==> src/rtl/execute_stage_pipe.sv <==
// Integer execute stage: ALU, icc register, Bicc/CALL resolution, multi-cycle
// multiply. One instruction in flight, one output register toward memory.
//
// state   | meaning
// --------+---------------------------------------------------------------
// ST_IDLE | ready for a new instruction once the output register is free
// ST_MUL  | multiply in progress; cnt_q counts down to the load cycle
module execute_stage_pipe #(
    parameter int DATA_WIDTH = 32,
    parameter int PC_WIDTH   = 64,
    parameter int DISP_WIDTH = 30,
    parameter int MUL_CYCLES = 4
) (
    input  logic                  clk,
    input  logic                  reset,
    input  logic                  flush,
    input  logic                  in_valid,
    output logic                  in_ready,
    input  logic [PC_WIDTH-1:0]   in_pc,
    input  logic [3:0]            in_op,
    input  logic [DATA_WIDTH-1:0] in_a,
    input  logic [DATA_WIDTH-1:0] in_b,
    input  logic                  in_set_cc,
    input  logic [3:0]            in_cond,
    input  logic                  in_annul,
    input  logic [DISP_WIDTH-1:0] in_disp,
    input  logic [4:0]            in_rd,
    output logic                  out_valid,
    input  logic                  out_ready,
    output logic [DATA_WIDTH-1:0] out_result,
    output logic [DATA_WIDTH-1:0] out_result_hi,
    output logic [4:0]            out_rd,
    output logic                  out_taken,
    output logic [PC_WIDTH-1:0]   out_target,
    output logic                  out_annul,
    output logic [3:0]            out_icc
);
    localparam int SH_W  = $clog2(DATA_WIDTH);
    localparam int CNT_W = $clog2(MUL_CYCLES + 1);
    localparam int MSB   = DATA_WIDTH - 1;

    localparam logic [3:0] OP_ADD = 4'd0,  OP_SUB  = 4'd1,  OP_AND  = 4'd2,  OP_OR   = 4'd3;
    localparam logic [3:0] OP_XOR = 4'd4,  OP_ANDN = 4'd5,  OP_ORN  = 4'd6,  OP_SLL  = 4'd7;
    localparam logic [3:0] OP_SRL = 4'd8,  OP_SRA  = 4'd9,  OP_PASS = 4'd10, OP_UMUL = 4'd11;
    localparam logic [3:0] OP_SMUL = 4'd12, OP_BICC = 4'd13, OP_CALL = 4'd14;

    typedef enum logic {ST_IDLE = 1'b0, ST_MUL = 1'b1} state_t;

    state_t                  state_q, state_d;
    logic [CNT_W-1:0]        cnt_q, cnt_d;
    logic                    out_valid_q, out_valid_d;
    logic [DATA_WIDTH-1:0]   result_q, result_d, result_hi_q, result_hi_d;
    logic [4:0]              rd_q, rd_d, mul_rd_q, mul_rd_d;
    logic                    taken_q, taken_d, annul_q, annul_d;
    logic [PC_WIDTH-1:0]     target_q, target_d;
    logic [3:0]              icc_q, icc_d;
    logic [DATA_WIDTH-1:0]   mul_a_q, mul_a_d, mul_b_q, mul_b_d;
    logic                    mul_signed_q, mul_signed_d, mul_set_cc_q, mul_set_cc_d;

    logic [DATA_WIDTH:0]     add_full;
    logic [DATA_WIDTH-1:0]   sub_diff, alu_res;
    logic [SH_W-1:0]         sh_amt;
    logic [PC_WIDTH-1:0]     disp_ext, br_target, ctl_target;
    logic                    alu_v, alu_c, cond_base, cond_true, ctl_taken, ctl_annul;
    logic [3:0]              alu_icc, mul_icc;
    logic                    xfer, is_mul, cc_en;
    logic [2*DATA_WIDTH-1:0] mul_ext_a, mul_ext_b, mul_prod;

    assign add_full  = {1'b0, in_a} + {1'b0, in_b};
    assign sub_diff  = in_a - in_b;
    assign sh_amt    = in_b[SH_W-1:0];
    assign disp_ext  = PC_WIDTH'($signed(in_disp));
    assign br_target = in_pc + (disp_ext << 2);
    assign is_mul    = (in_op == OP_UMUL) || (in_op == OP_SMUL);
    // Only ALU and multiply ops (codes 0..12) may write icc.
    assign cc_en     = in_set_cc && (in_op <= OP_SMUL);

    assign in_ready = !reset && (state_q == ST_IDLE) && !flush && (!out_valid_q || out_ready);
    assign xfer     = in_valid && in_ready;

    // The multiplier works from operands captured at acceptance; the product
    // is only consumed on the final counter cycle.
    assign mul_ext_a = mul_signed_q ? {{DATA_WIDTH{mul_a_q[MSB]}}, mul_a_q} : {{DATA_WIDTH{1'b0}}, mul_a_q};
    assign mul_ext_b = mul_signed_q ? {{DATA_WIDTH{mul_b_q[MSB]}}, mul_b_q} : {{DATA_WIDTH{1'b0}}, mul_b_q};
    assign mul_prod  = mul_ext_a * mul_ext_b;
    assign mul_icc   = {mul_prod[MSB], mul_prod[MSB:0] == '0, 2'b00};

    // Single-cycle ALU, condition evaluation against the current icc, and control transfer.
    always_comb begin
        alu_res    = '0;
        alu_v      = 1'b0;
        alu_c      = 1'b0;
        ctl_taken  = 1'b0;
        ctl_target = '0;
        ctl_annul  = 1'b0;
        case (in_cond[2:0])
            3'd0:    cond_base = 1'b0;
            3'd1:    cond_base = icc_q[2];
            3'd2:    cond_base = icc_q[2] | (icc_q[3] ^ icc_q[1]);
            3'd3:    cond_base = icc_q[3] ^ icc_q[1];
            3'd4:    cond_base = icc_q[0] | icc_q[2];
            3'd5:    cond_base = icc_q[0];
            3'd6:    cond_base = icc_q[3];
            default: cond_base = icc_q[1];
        endcase
        cond_true = cond_base ^ in_cond[3];
        case (in_op)
            OP_ADD: begin
                alu_res = add_full[MSB:0];
                alu_c   = add_full[DATA_WIDTH];
                alu_v   = (in_a[MSB] == in_b[MSB]) && (add_full[MSB] != in_a[MSB]);
            end
            OP_SUB: begin
                alu_res = sub_diff;
                alu_c   = in_a < in_b;
                alu_v   = (in_a[MSB] != in_b[MSB]) && (sub_diff[MSB] != in_a[MSB]);
            end
            OP_AND:  alu_res = in_a & in_b;
            OP_OR:   alu_res = in_a | in_b;
            OP_XOR:  alu_res = in_a ^ in_b;
            OP_ANDN: alu_res = in_a & ~in_b;
            OP_ORN:  alu_res = in_a | ~in_b;
            OP_SLL:  alu_res = in_a << sh_amt;
            OP_SRL:  alu_res = in_a >> sh_amt;
            OP_SRA:  alu_res = $unsigned($signed(in_a) >>> sh_amt);
            OP_PASS: alu_res = in_b;
            OP_BICC: begin
                ctl_taken  = cond_true;
                ctl_target = br_target;
                ctl_annul  = in_annul && (!cond_true || (in_cond == 4'd8));
            end
            OP_CALL: begin
                ctl_taken  = 1'b1;
                ctl_target = br_target;
                alu_res    = DATA_WIDTH'(in_pc);
            end
            default: alu_res = '0;
        endcase
        alu_icc = {alu_res[MSB], alu_res == '0, alu_v, alu_c};
    end

    // Next-state: handshake on the output register, multiply countdown, flush override.
    always_comb begin
        state_d      = state_q;
        cnt_d        = cnt_q;
        out_valid_d  = out_valid_q;
        result_d     = result_q;
        result_hi_d  = result_hi_q;
        rd_d         = rd_q;
        taken_d      = taken_q;
        target_d     = target_q;
        annul_d      = annul_q;
        icc_d        = icc_q;
        mul_a_d      = mul_a_q;
        mul_b_d      = mul_b_q;
        mul_signed_d = mul_signed_q;
        mul_set_cc_d = mul_set_cc_q;
        mul_rd_d     = mul_rd_q;
        if (out_valid_q && out_ready) begin
            out_valid_d = 1'b0;
        end
        case (state_q)
            ST_IDLE: begin
                if (xfer && is_mul) begin
                    state_d      = ST_MUL;
                    cnt_d        = CNT_W'(MUL_CYCLES - 1);
                    mul_a_d      = in_a;
                    mul_b_d      = in_b;
                    mul_signed_d = (in_op == OP_SMUL);
                    mul_set_cc_d = in_set_cc;
                    mul_rd_d     = in_rd;
                end else if (xfer) begin
                    out_valid_d = 1'b1;
                    result_d    = alu_res;
                    result_hi_d = '0;
                    rd_d        = in_rd;
                    taken_d     = ctl_taken;
                    target_d    = ctl_target;
                    annul_d     = ctl_annul;
                    if (cc_en) begin
                        icc_d = alu_icc;
                    end
                end
            end
            ST_MUL: begin
                cnt_d = cnt_q - CNT_W'(1);
                if ((cnt_q == CNT_W'(1)) && !flush) begin
                    state_d     = ST_IDLE;
                    out_valid_d = 1'b1;
                    result_d    = mul_prod[MSB:0];
                    result_hi_d = mul_prod[2*DATA_WIDTH-1:DATA_WIDTH];
                    rd_d        = mul_rd_q;
                    taken_d     = 1'b0;
                    target_d    = '0;
                    annul_d     = 1'b0;
                    if (mul_set_cc_q) begin
                        icc_d = mul_icc;
                    end
                end
            end
            default: state_d = ST_IDLE;
        endcase
        // A flushed multiply never reaches the output register nor icc.
        if (flush) begin
            state_d     = ST_IDLE;
            cnt_d       = '0;
            out_valid_d = 1'b0;
        end
    end

    // State and output registers with synchronous reset.
    always_ff @(posedge clk) begin
        if (reset) begin
            state_q      <= ST_IDLE;
            cnt_q        <= '0;
            out_valid_q  <= 1'b0;
            result_q     <= '0;
            result_hi_q  <= '0;
            rd_q         <= '0;
            taken_q      <= 1'b0;
            target_q     <= '0;
            annul_q      <= 1'b0;
            icc_q        <= '0;
            mul_a_q      <= '0;
            mul_b_q      <= '0;
            mul_signed_q <= 1'b0;
            mul_set_cc_q <= 1'b0;
            mul_rd_q     <= '0;
        end else begin
            state_q      <= state_d;
            cnt_q        <= cnt_d;
            out_valid_q  <= out_valid_d;
            result_q     <= result_d;
            result_hi_q  <= result_hi_d;
            rd_q         <= rd_d;
            taken_q      <= taken_d;
            target_q     <= target_d;
            annul_q      <= annul_d;
            icc_q        <= icc_d;
            mul_a_q      <= mul_a_d;
            mul_b_q      <= mul_b_d;
            mul_signed_q <= mul_signed_d;
            mul_set_cc_q <= mul_set_cc_d;
            mul_rd_q     <= mul_rd_d;
        end
    end

    assign out_valid     = out_valid_q;
    assign out_result    = result_q;
    assign out_result_hi = result_hi_q;
    assign out_rd        = rd_q;
    assign out_taken     = taken_q;
    assign out_target    = target_q;
    assign out_annul     = annul_q;
    assign out_icc       = icc_q;
endmodule

==> config.mk <==
export PLATFORM = asap7
export DESIGN_NAME = execute_stage_pipe
export DESIGN_NICKNAME = d
export VERILOG_FILES = /design/src/rtl/execute_stage_pipe.sv
export SDC_FILE = /design/constraint.sdc
export NUM_CORES = 2
export LEC_CHECK = 0
export BUFFER_PORTS_ARGS = -buffer_cell BUFx2_ASAP7_75t_R
export CAP_MARGIN = 10
export CORE_MARGIN = 1
export CORE_UTILIZATION = 58
export CORNER = WC
export CTS_BUF_LIST = BUFx8_ASAP7_75t_R
export DETAILED_ROUTE_END_ITERATION = 10
export HOLD_SLACK_MARGIN = 10.0
export MAX_ROUTING_LAYER = M5
export PLACE_DENSITY = 0.91
export RECOVER_POWER = 25
export SETUP_SLACK_MARGIN = 10.0
export SLEW_MARGIN = 25
export SYNTH_ARGS = -nofsm -noshare
export SYNTH_HDL_FRONTEND = slang
export SYNTH_SLANG_ARGS = --single-unit
export TNS_END_PERCENT = 20
==> constraint.sdc <==
# times in ps, capacitances in fF
create_clock -name clk -period 1810 [get_ports clk]
set_input_delay 90.5 -clock clk [delete_from_list [all_inputs] [get_ports clk]]
set_output_delay 90.5 -clock clk [all_outputs]
set_load 1 [all_outputs]
---- After elaboration in Yosys (flattened, before gate mapping) ----
Index checks and enable logic that the tools add are counted.
storage, ports and cells
  bits in registers ....................... 215
  input bits .............................. 178
  output and inout port bits .............. 141
  word-level logic and storage cells ...... 143
cells by class
  $add $sub $neg .......................... 4
  $mul .................................... 1
  magnitude comparators ................... 2
  equality and inequality tests ........... 32
  shift-type cells ........................ 3
  multiplexer cells ....................... 48
  bitwise operators ....................... 11
  reductions and logical operators ........ 27
operator list
  kind                                                  number
  2-to-1 mux 64 bit                                     6
  case mux 32 bit (12 select lines)                     1
  2-to-1 mux 32 bit                                     6
  case mux 32 bit (2 select lines)                      2
  case mux 64 bit (2 select lines)                      1
  adder 64 bit                                          1
  AND 32 bit                                            2
  zero test 32 bit                                      2
  multiplier 64 x 64 -> 64 bit                          1
  bitwise OR 32 bit                                     2
  adder 32 x 32 -> 33 bit                               1
  equality test 4 bit (second input constant)           8
  less-than comparator 32 bit                           1
  inverter 32 bit                                       1
  << shifter 32 x 5 -> 32 bit                           1
  >> shifter 32 x 5 -> 32 bit                           1
  >>> shifter 32 x 5 -> 32 bit                          1
  subtractor 32 bit                                     1
  bitwise XOR 32 bit                                    1
  2-to-1 mux 4 bit                                      5
  equality test 4 x 3 -> 1 bit (second input constant)  4
  2-to-1 mux 5 bit                                      3
  case mux 1 bit (2 select lines)                       7
  2-to-1 mux 1 bit                                      12
  28 further kinds                                      57

---- Longest topological paths before layout ----
  depth in word-level cells ............... 11
  depth in mapped cells ................... 39
  depth with buffers taken out ............ 37

---- Worst setup path after synthesis ----
No wires, ideal clock.
  path type ............................... register -> register
  start point ............................. reg mul_b_q[31]
  end point ............................... reg result_hi_q[31] (netlist: out_result_hi[31])
  data arrival time ....................... 2017.8 ps
  data required time ...................... 1780.1 ps
  slack ................................... -237.7 ps
  stages on the path, launching flop included .. 37
  period minus slack after synthesis ...... 2047.7 ps
  path through ............................ DFFHQNx1 -> BUFx2 -> OR2x2 -> BUFx2 -> BUFx2 -> BUFx2 -> BUFx2 -> NOR2x1 -> INVx1 -> FAx1 -> FAx1 -> INVx1 -> FAx1 -> INVx1 -> FAx1 -> INVx1 -> FAx1 -> INVx1 -> FAx1 -> FAx1 -> INVx1 -> FAx1 -> INVx1 -> FAx1 -> XNOR2x2 -> XNOR2x2 -> XNOR2x2 -> XNOR2x2 -> XNOR2x2 -> XNOR2x2 -> XNOR2x2 -> XNOR2x2 -> XNOR2x1 -> XNOR2x2 -> OR3x1 -> OA222x2 -> AOI21x1
between the ends
  cells in the longest elaborated chain, start to end .. 4
RTL lines
  element                           RTL line  source
  start: declaration                57        logic [DATA_WIDTH-1:0] mul_a_q, mul_a_d, mul_b_q, mul_b_d;
  start signal: assignment          241       mul_b_q <= mul_b_d;
  2-to-1 mux 64 bit                 84        assign mul_ext_b = mul_signed_q ? {{DATA_WIDTH{mul_b_q[MSB]}}, mul_b_q} : {{DATA_WIDTH{1'b0}}, mul_b_q};
  multiplier 64 x 64 -> 64 bit      85        assign mul_prod = mul_ext_a * mul_ext_b;
  2-to-1 mux 32 bit                 187       if ((cnt_q == CNT_W'(1)) && !flush) begin
  case mux 32 bit (2 select lines)  162       case (state_q)
  end signal: assignment            234       result_hi_q <= result_hi_d;
  end: declaration                  52        logic [DATA_WIDTH-1:0] result_q, result_d, result_hi_q, result_hi_d;
No other way between the ends. The select of a mux whose other input is x is not followed.
A chain may end at the register's enable or synchronous reset.

---- Worst setup path in the final report ----
  start point ............................. reg mul_b_q[6]
  end point ............................... reg result_hi_q[24] (netlist: out_result_hi[24])
Same word-level chain as after synthesis.

==> results.sh <==
export IMPL_viasPerCell=8.52
export IMPL_firstDrtPassIters=8
export IMPL_cts_max_level=1
export IMPL_setup_tns_ps=-8014
export IMPL_finalCriticalPeriod_ps=2059
export IMPL_numCtsBuffers=29
export IMPL_hold_path_class="input port to register"
export IMPL_track_usage_pct=26.0
export IMPL_placed_cell_area_sq_um=1060
export IMPL_nFillCells=6065
export IMPL_hold_viol_final=0
export IMPL_synth_cell_types=50
export IMPL_synth_net_count=10813
export IMPL_port_buffers=318
export IMPL_grt_overflow=0
export IMPL_cts_path_max_buffers=3
export IMPL_synth_common_cells="INVx1 (2417), FAx1 (1223), NOR2x1 (1114)"
export IMPL_power_density_nw_per_um2=365
export IMPL_via_count=88853
export IMPL_cp_start_kind="register"
export IMPL_r2r_slack_ps=-249
export IMPL_core_area_sq_um=1730
export IMPL_final_util_pct=62.6
export IMPL_max_slew_margin_pct=18.5
export IMPL_die_w_microns=43.7
export IMPL_path_clk_slew_ps=24
export IMPL_initial_core_util_pct=58.3
export IMPL_setup_viol=45
export IMPL_yosysTopAreaCellShare_pct=24.7
export IMPL_synth_area_leader_cell="FAx1"
export IMPL_worstSkewPairLatency_ps=143
export IMPL_drv_slew=0
export IMPL_fmax_mhz=486
export IMPL_slowest_stage="FAx1"
export IMPL_regArea_sq_um=63.8
export IMPL_seq_area_frac_synth_pct=6.21
export IMPL_hpwl_mm=26.0
export IMPL_synth_most_common_cell="INVx1"
export IMPL_grt_pass1_vias=81718
export IMPL_antenna_cells=0
export IMPL_syn_area_per_cell_sq_um=0.107
export IMPL_syn2layout_area_growth_pct=7.45
export IMPL_dieArea_sq_um=1910
export IMPL_clock_sinks=215
export IMPL_ir_drop_uv=494
export IMPL_synth_cells=9412
export IMPL_rows=154
export IMPL_drv_cap=0
export IMPL_totalWireLength_mm=34.2
export IMPL_clock_skew_ps=16.5
export IMPL_cp_max_fo=12
export IMPL_wl_per_cell_microns=3.28
export IMPL_wl_m2_mm=6.90
export IMPL_cp_slowest_stage_delay_ps=134
export IMPL_multi_input_area_sq_um=793
export IMPL_nets=11422
export IMPL_die_h_microns=43.7
export IMPL_min_period_over_period_pct=114
export IMPL_grt_pass1_wl_mm=47.5
export IMPL_synth_warnings=1
export IMPL_synth_seq_cells=215
export IMPL_wl_m4_mm=7.19
export IMPL_drtAntennaViolNets=0
export IMPL_hold_slack_ps=20.6
export IMPL_place_gp_congestion=0.832
export IMPL_wl_m3_mm=16.8
export IMPL_synth_ff_type="DFFHQNx1"
export IMPL_async_flop_share_pct=0
export IMPL_required_ps=1919
export IMPL_status="finished with violations"
export IMPL_cts_root_buf="BUFx8"
export IMPL_drc=0
export IMPL_ios=319
export IMPL_fin_ws_ps=-249
export IMPL_p_leak_nw=15500
export IMPL_endpoint_kind="register"
export IMPL_grt_max_degree=96
export IMPL_layout_cells_non_filler=10429
export IMPL_cp_data_arrival_time_ps=2168
export IMPL_worstSetupPathType="register to register"
export IMPL_final_cell_area_sq_um=1080
export IMPL_layout_drive_gt1_share_pct=36.4
export IMPL_cts_tree="built"
export IMPL_first_iter_violations=3172
export IMPL_path_common_cell="FAx1"
export IMPL_dp_cells=10161
export IMPL_ys_top_cells_by_area="FAx1 (25%), INVx1 (10%), NOR2x1 (9.7%)"
export IMPL_violations="negative setup slack"
export IMPL_rsz0062_at_grt="true"
export IMPL_worst_pin_slew_ps=261
export IMPL_syn_area_sq_um=1010
[report_power, final]
group | leakage [nW] | internal [mW] | switching, mW
Combinational | 14800 | 0.0744 | 0.0890
Clock | 129 | 0.0523 | 0.0491
Sequential | 580 | 0.114 | 0.00173
[kinds of logic after synthesis]
group                    Yosys count  share of synthesized area [%]
buffers and inverters           3079                           15.3
AND/OR/NAND/NOR                 2483                           21.9
adder cells (fa/ha/maj)         1487                           28.2
AO/OA/AOI/OAI                   1290                           14.7
XOR/XNOR                         858                           13.6
flip-flops                       215                           6.21
[critical path, delay by kind of cell, from the launching register on]
family	cells	cell delay [ps]
AND/OR/NAND/NOR	4	173
buffers and inverters	10	409
AO/OA/AOI/OAI	11	433
XOR/XNOR	2	124
adder cells (fa/ha/maj)	9	764
flip-flops	1	109
[per-stage QoR]
stage	setup slack, ps	total power [mW]
finish	-249	0.396
global route	-235	0.400
CTS	-54.9	0.387
detailed placement	-174	0.289
global placement	-108	0.287
floorplan	-83.0	0.259
[metal layers]
| metal | track usage (%) | vias up | part of all wire [%] |
|---|---|---|---|
| M1 | - | 26960 | - |
| M2 | 37.3 | 46115 | 20 |
| M3 | 42.9 | 12668 | 49 |
| M4 | 8.86 | 3110 | 21 |
| M5 | 8.44 | 0 | 9.8 |
| M6 | - | 0 | 0 |
| M7 | - | - | 0 |
[state kept, by name, indices dropped and copies added, names as in the netlist, 3 cells and up]
register / flops
out_target: 64
mul_a_q: 32
mul_b_q: 32
out_result: 32
out_result_hi: 32
mul_rd_q: 5
out_rd: 5
out_icc: 4
cnt_q: 3
[layout make-up]
cell class,instances,share of cell area (%)
Sequential cell,215,5.89
Timing Repair Buffer,1238,9.47
Clock buffer,34,0.549
Tap cell,386,1.04
Clock inverter,19,0.133
Inverter,2419,9.80
Multi-Input combinational cell,6118,73.1
[path summary, 6_finish.rpt]
check	startpoint	endpoint	cells past startpoint
min reg2reg	out_result_hi[25]$_SDFFE_PP0P_	out_result_hi[25]$_SDFFE_PP0P_	1
min	in_pc[0]	out_target[0]$_SDFFE_PP0P_	4
max	mul_b_q[6]$_SDFFE_PP0P_	out_result_hi[24]$_SDFFE_PP0P_	36
max reg2reg	mul_b_q[6]$_SDFFE_PP0P_	out_result_hi[24]$_SDFFE_PP0P_	36
[placed cells by master, fill, tap and decap left out, types with 11 or more instances in the layout]
cell type  Yosys  routed
AND2x2       346     345
AND3x1       134     134
AND4x1        55      53
AND5x1        20      20
AO21x1       320     318
AO221x1       47      47
AO22x1        57      57
AO32x1        60      60
AOI211x1      39      39
AOI21x1       41      41
AOI221x1      13      13
AOI22x1       11      11
BUFx2        631     949
BUFx3         22     154
BUFx5          0      21
BUFx6f         4      88
BUFx8          0      34
DFFHQNx1     215     150
DFFHQNx2       0      51
DFFHQNx3       0      14
FAx1        1223    1223
INVx1       2417    2407
INVx2          1      15
MAJx2        264     264
NAND2x1      314     312
NOR2x1      1114    1100
NOR2x2         2      16
OA211x2      281     281
OA21x2       228     228
OA22x2        15      15
OAI21x1      105     105
OAI22x1       36      36
OR2x2        231     229
OR3x1        180     179
OR4x1         61      61
XNOR2x2      520     520
XOR2x2       337     337
[repair_timing]
item	4_1_cts	5_1_grt
hold buffers	9	0
setup endpoints to repair	33	43
pin swaps	114	161
gates cloned	3	1
hold endpoints to repair	9	0
gates resized for setup	47	55
setup buffers	104	93
Note: power is estimated with default switching activity, not from simulation.
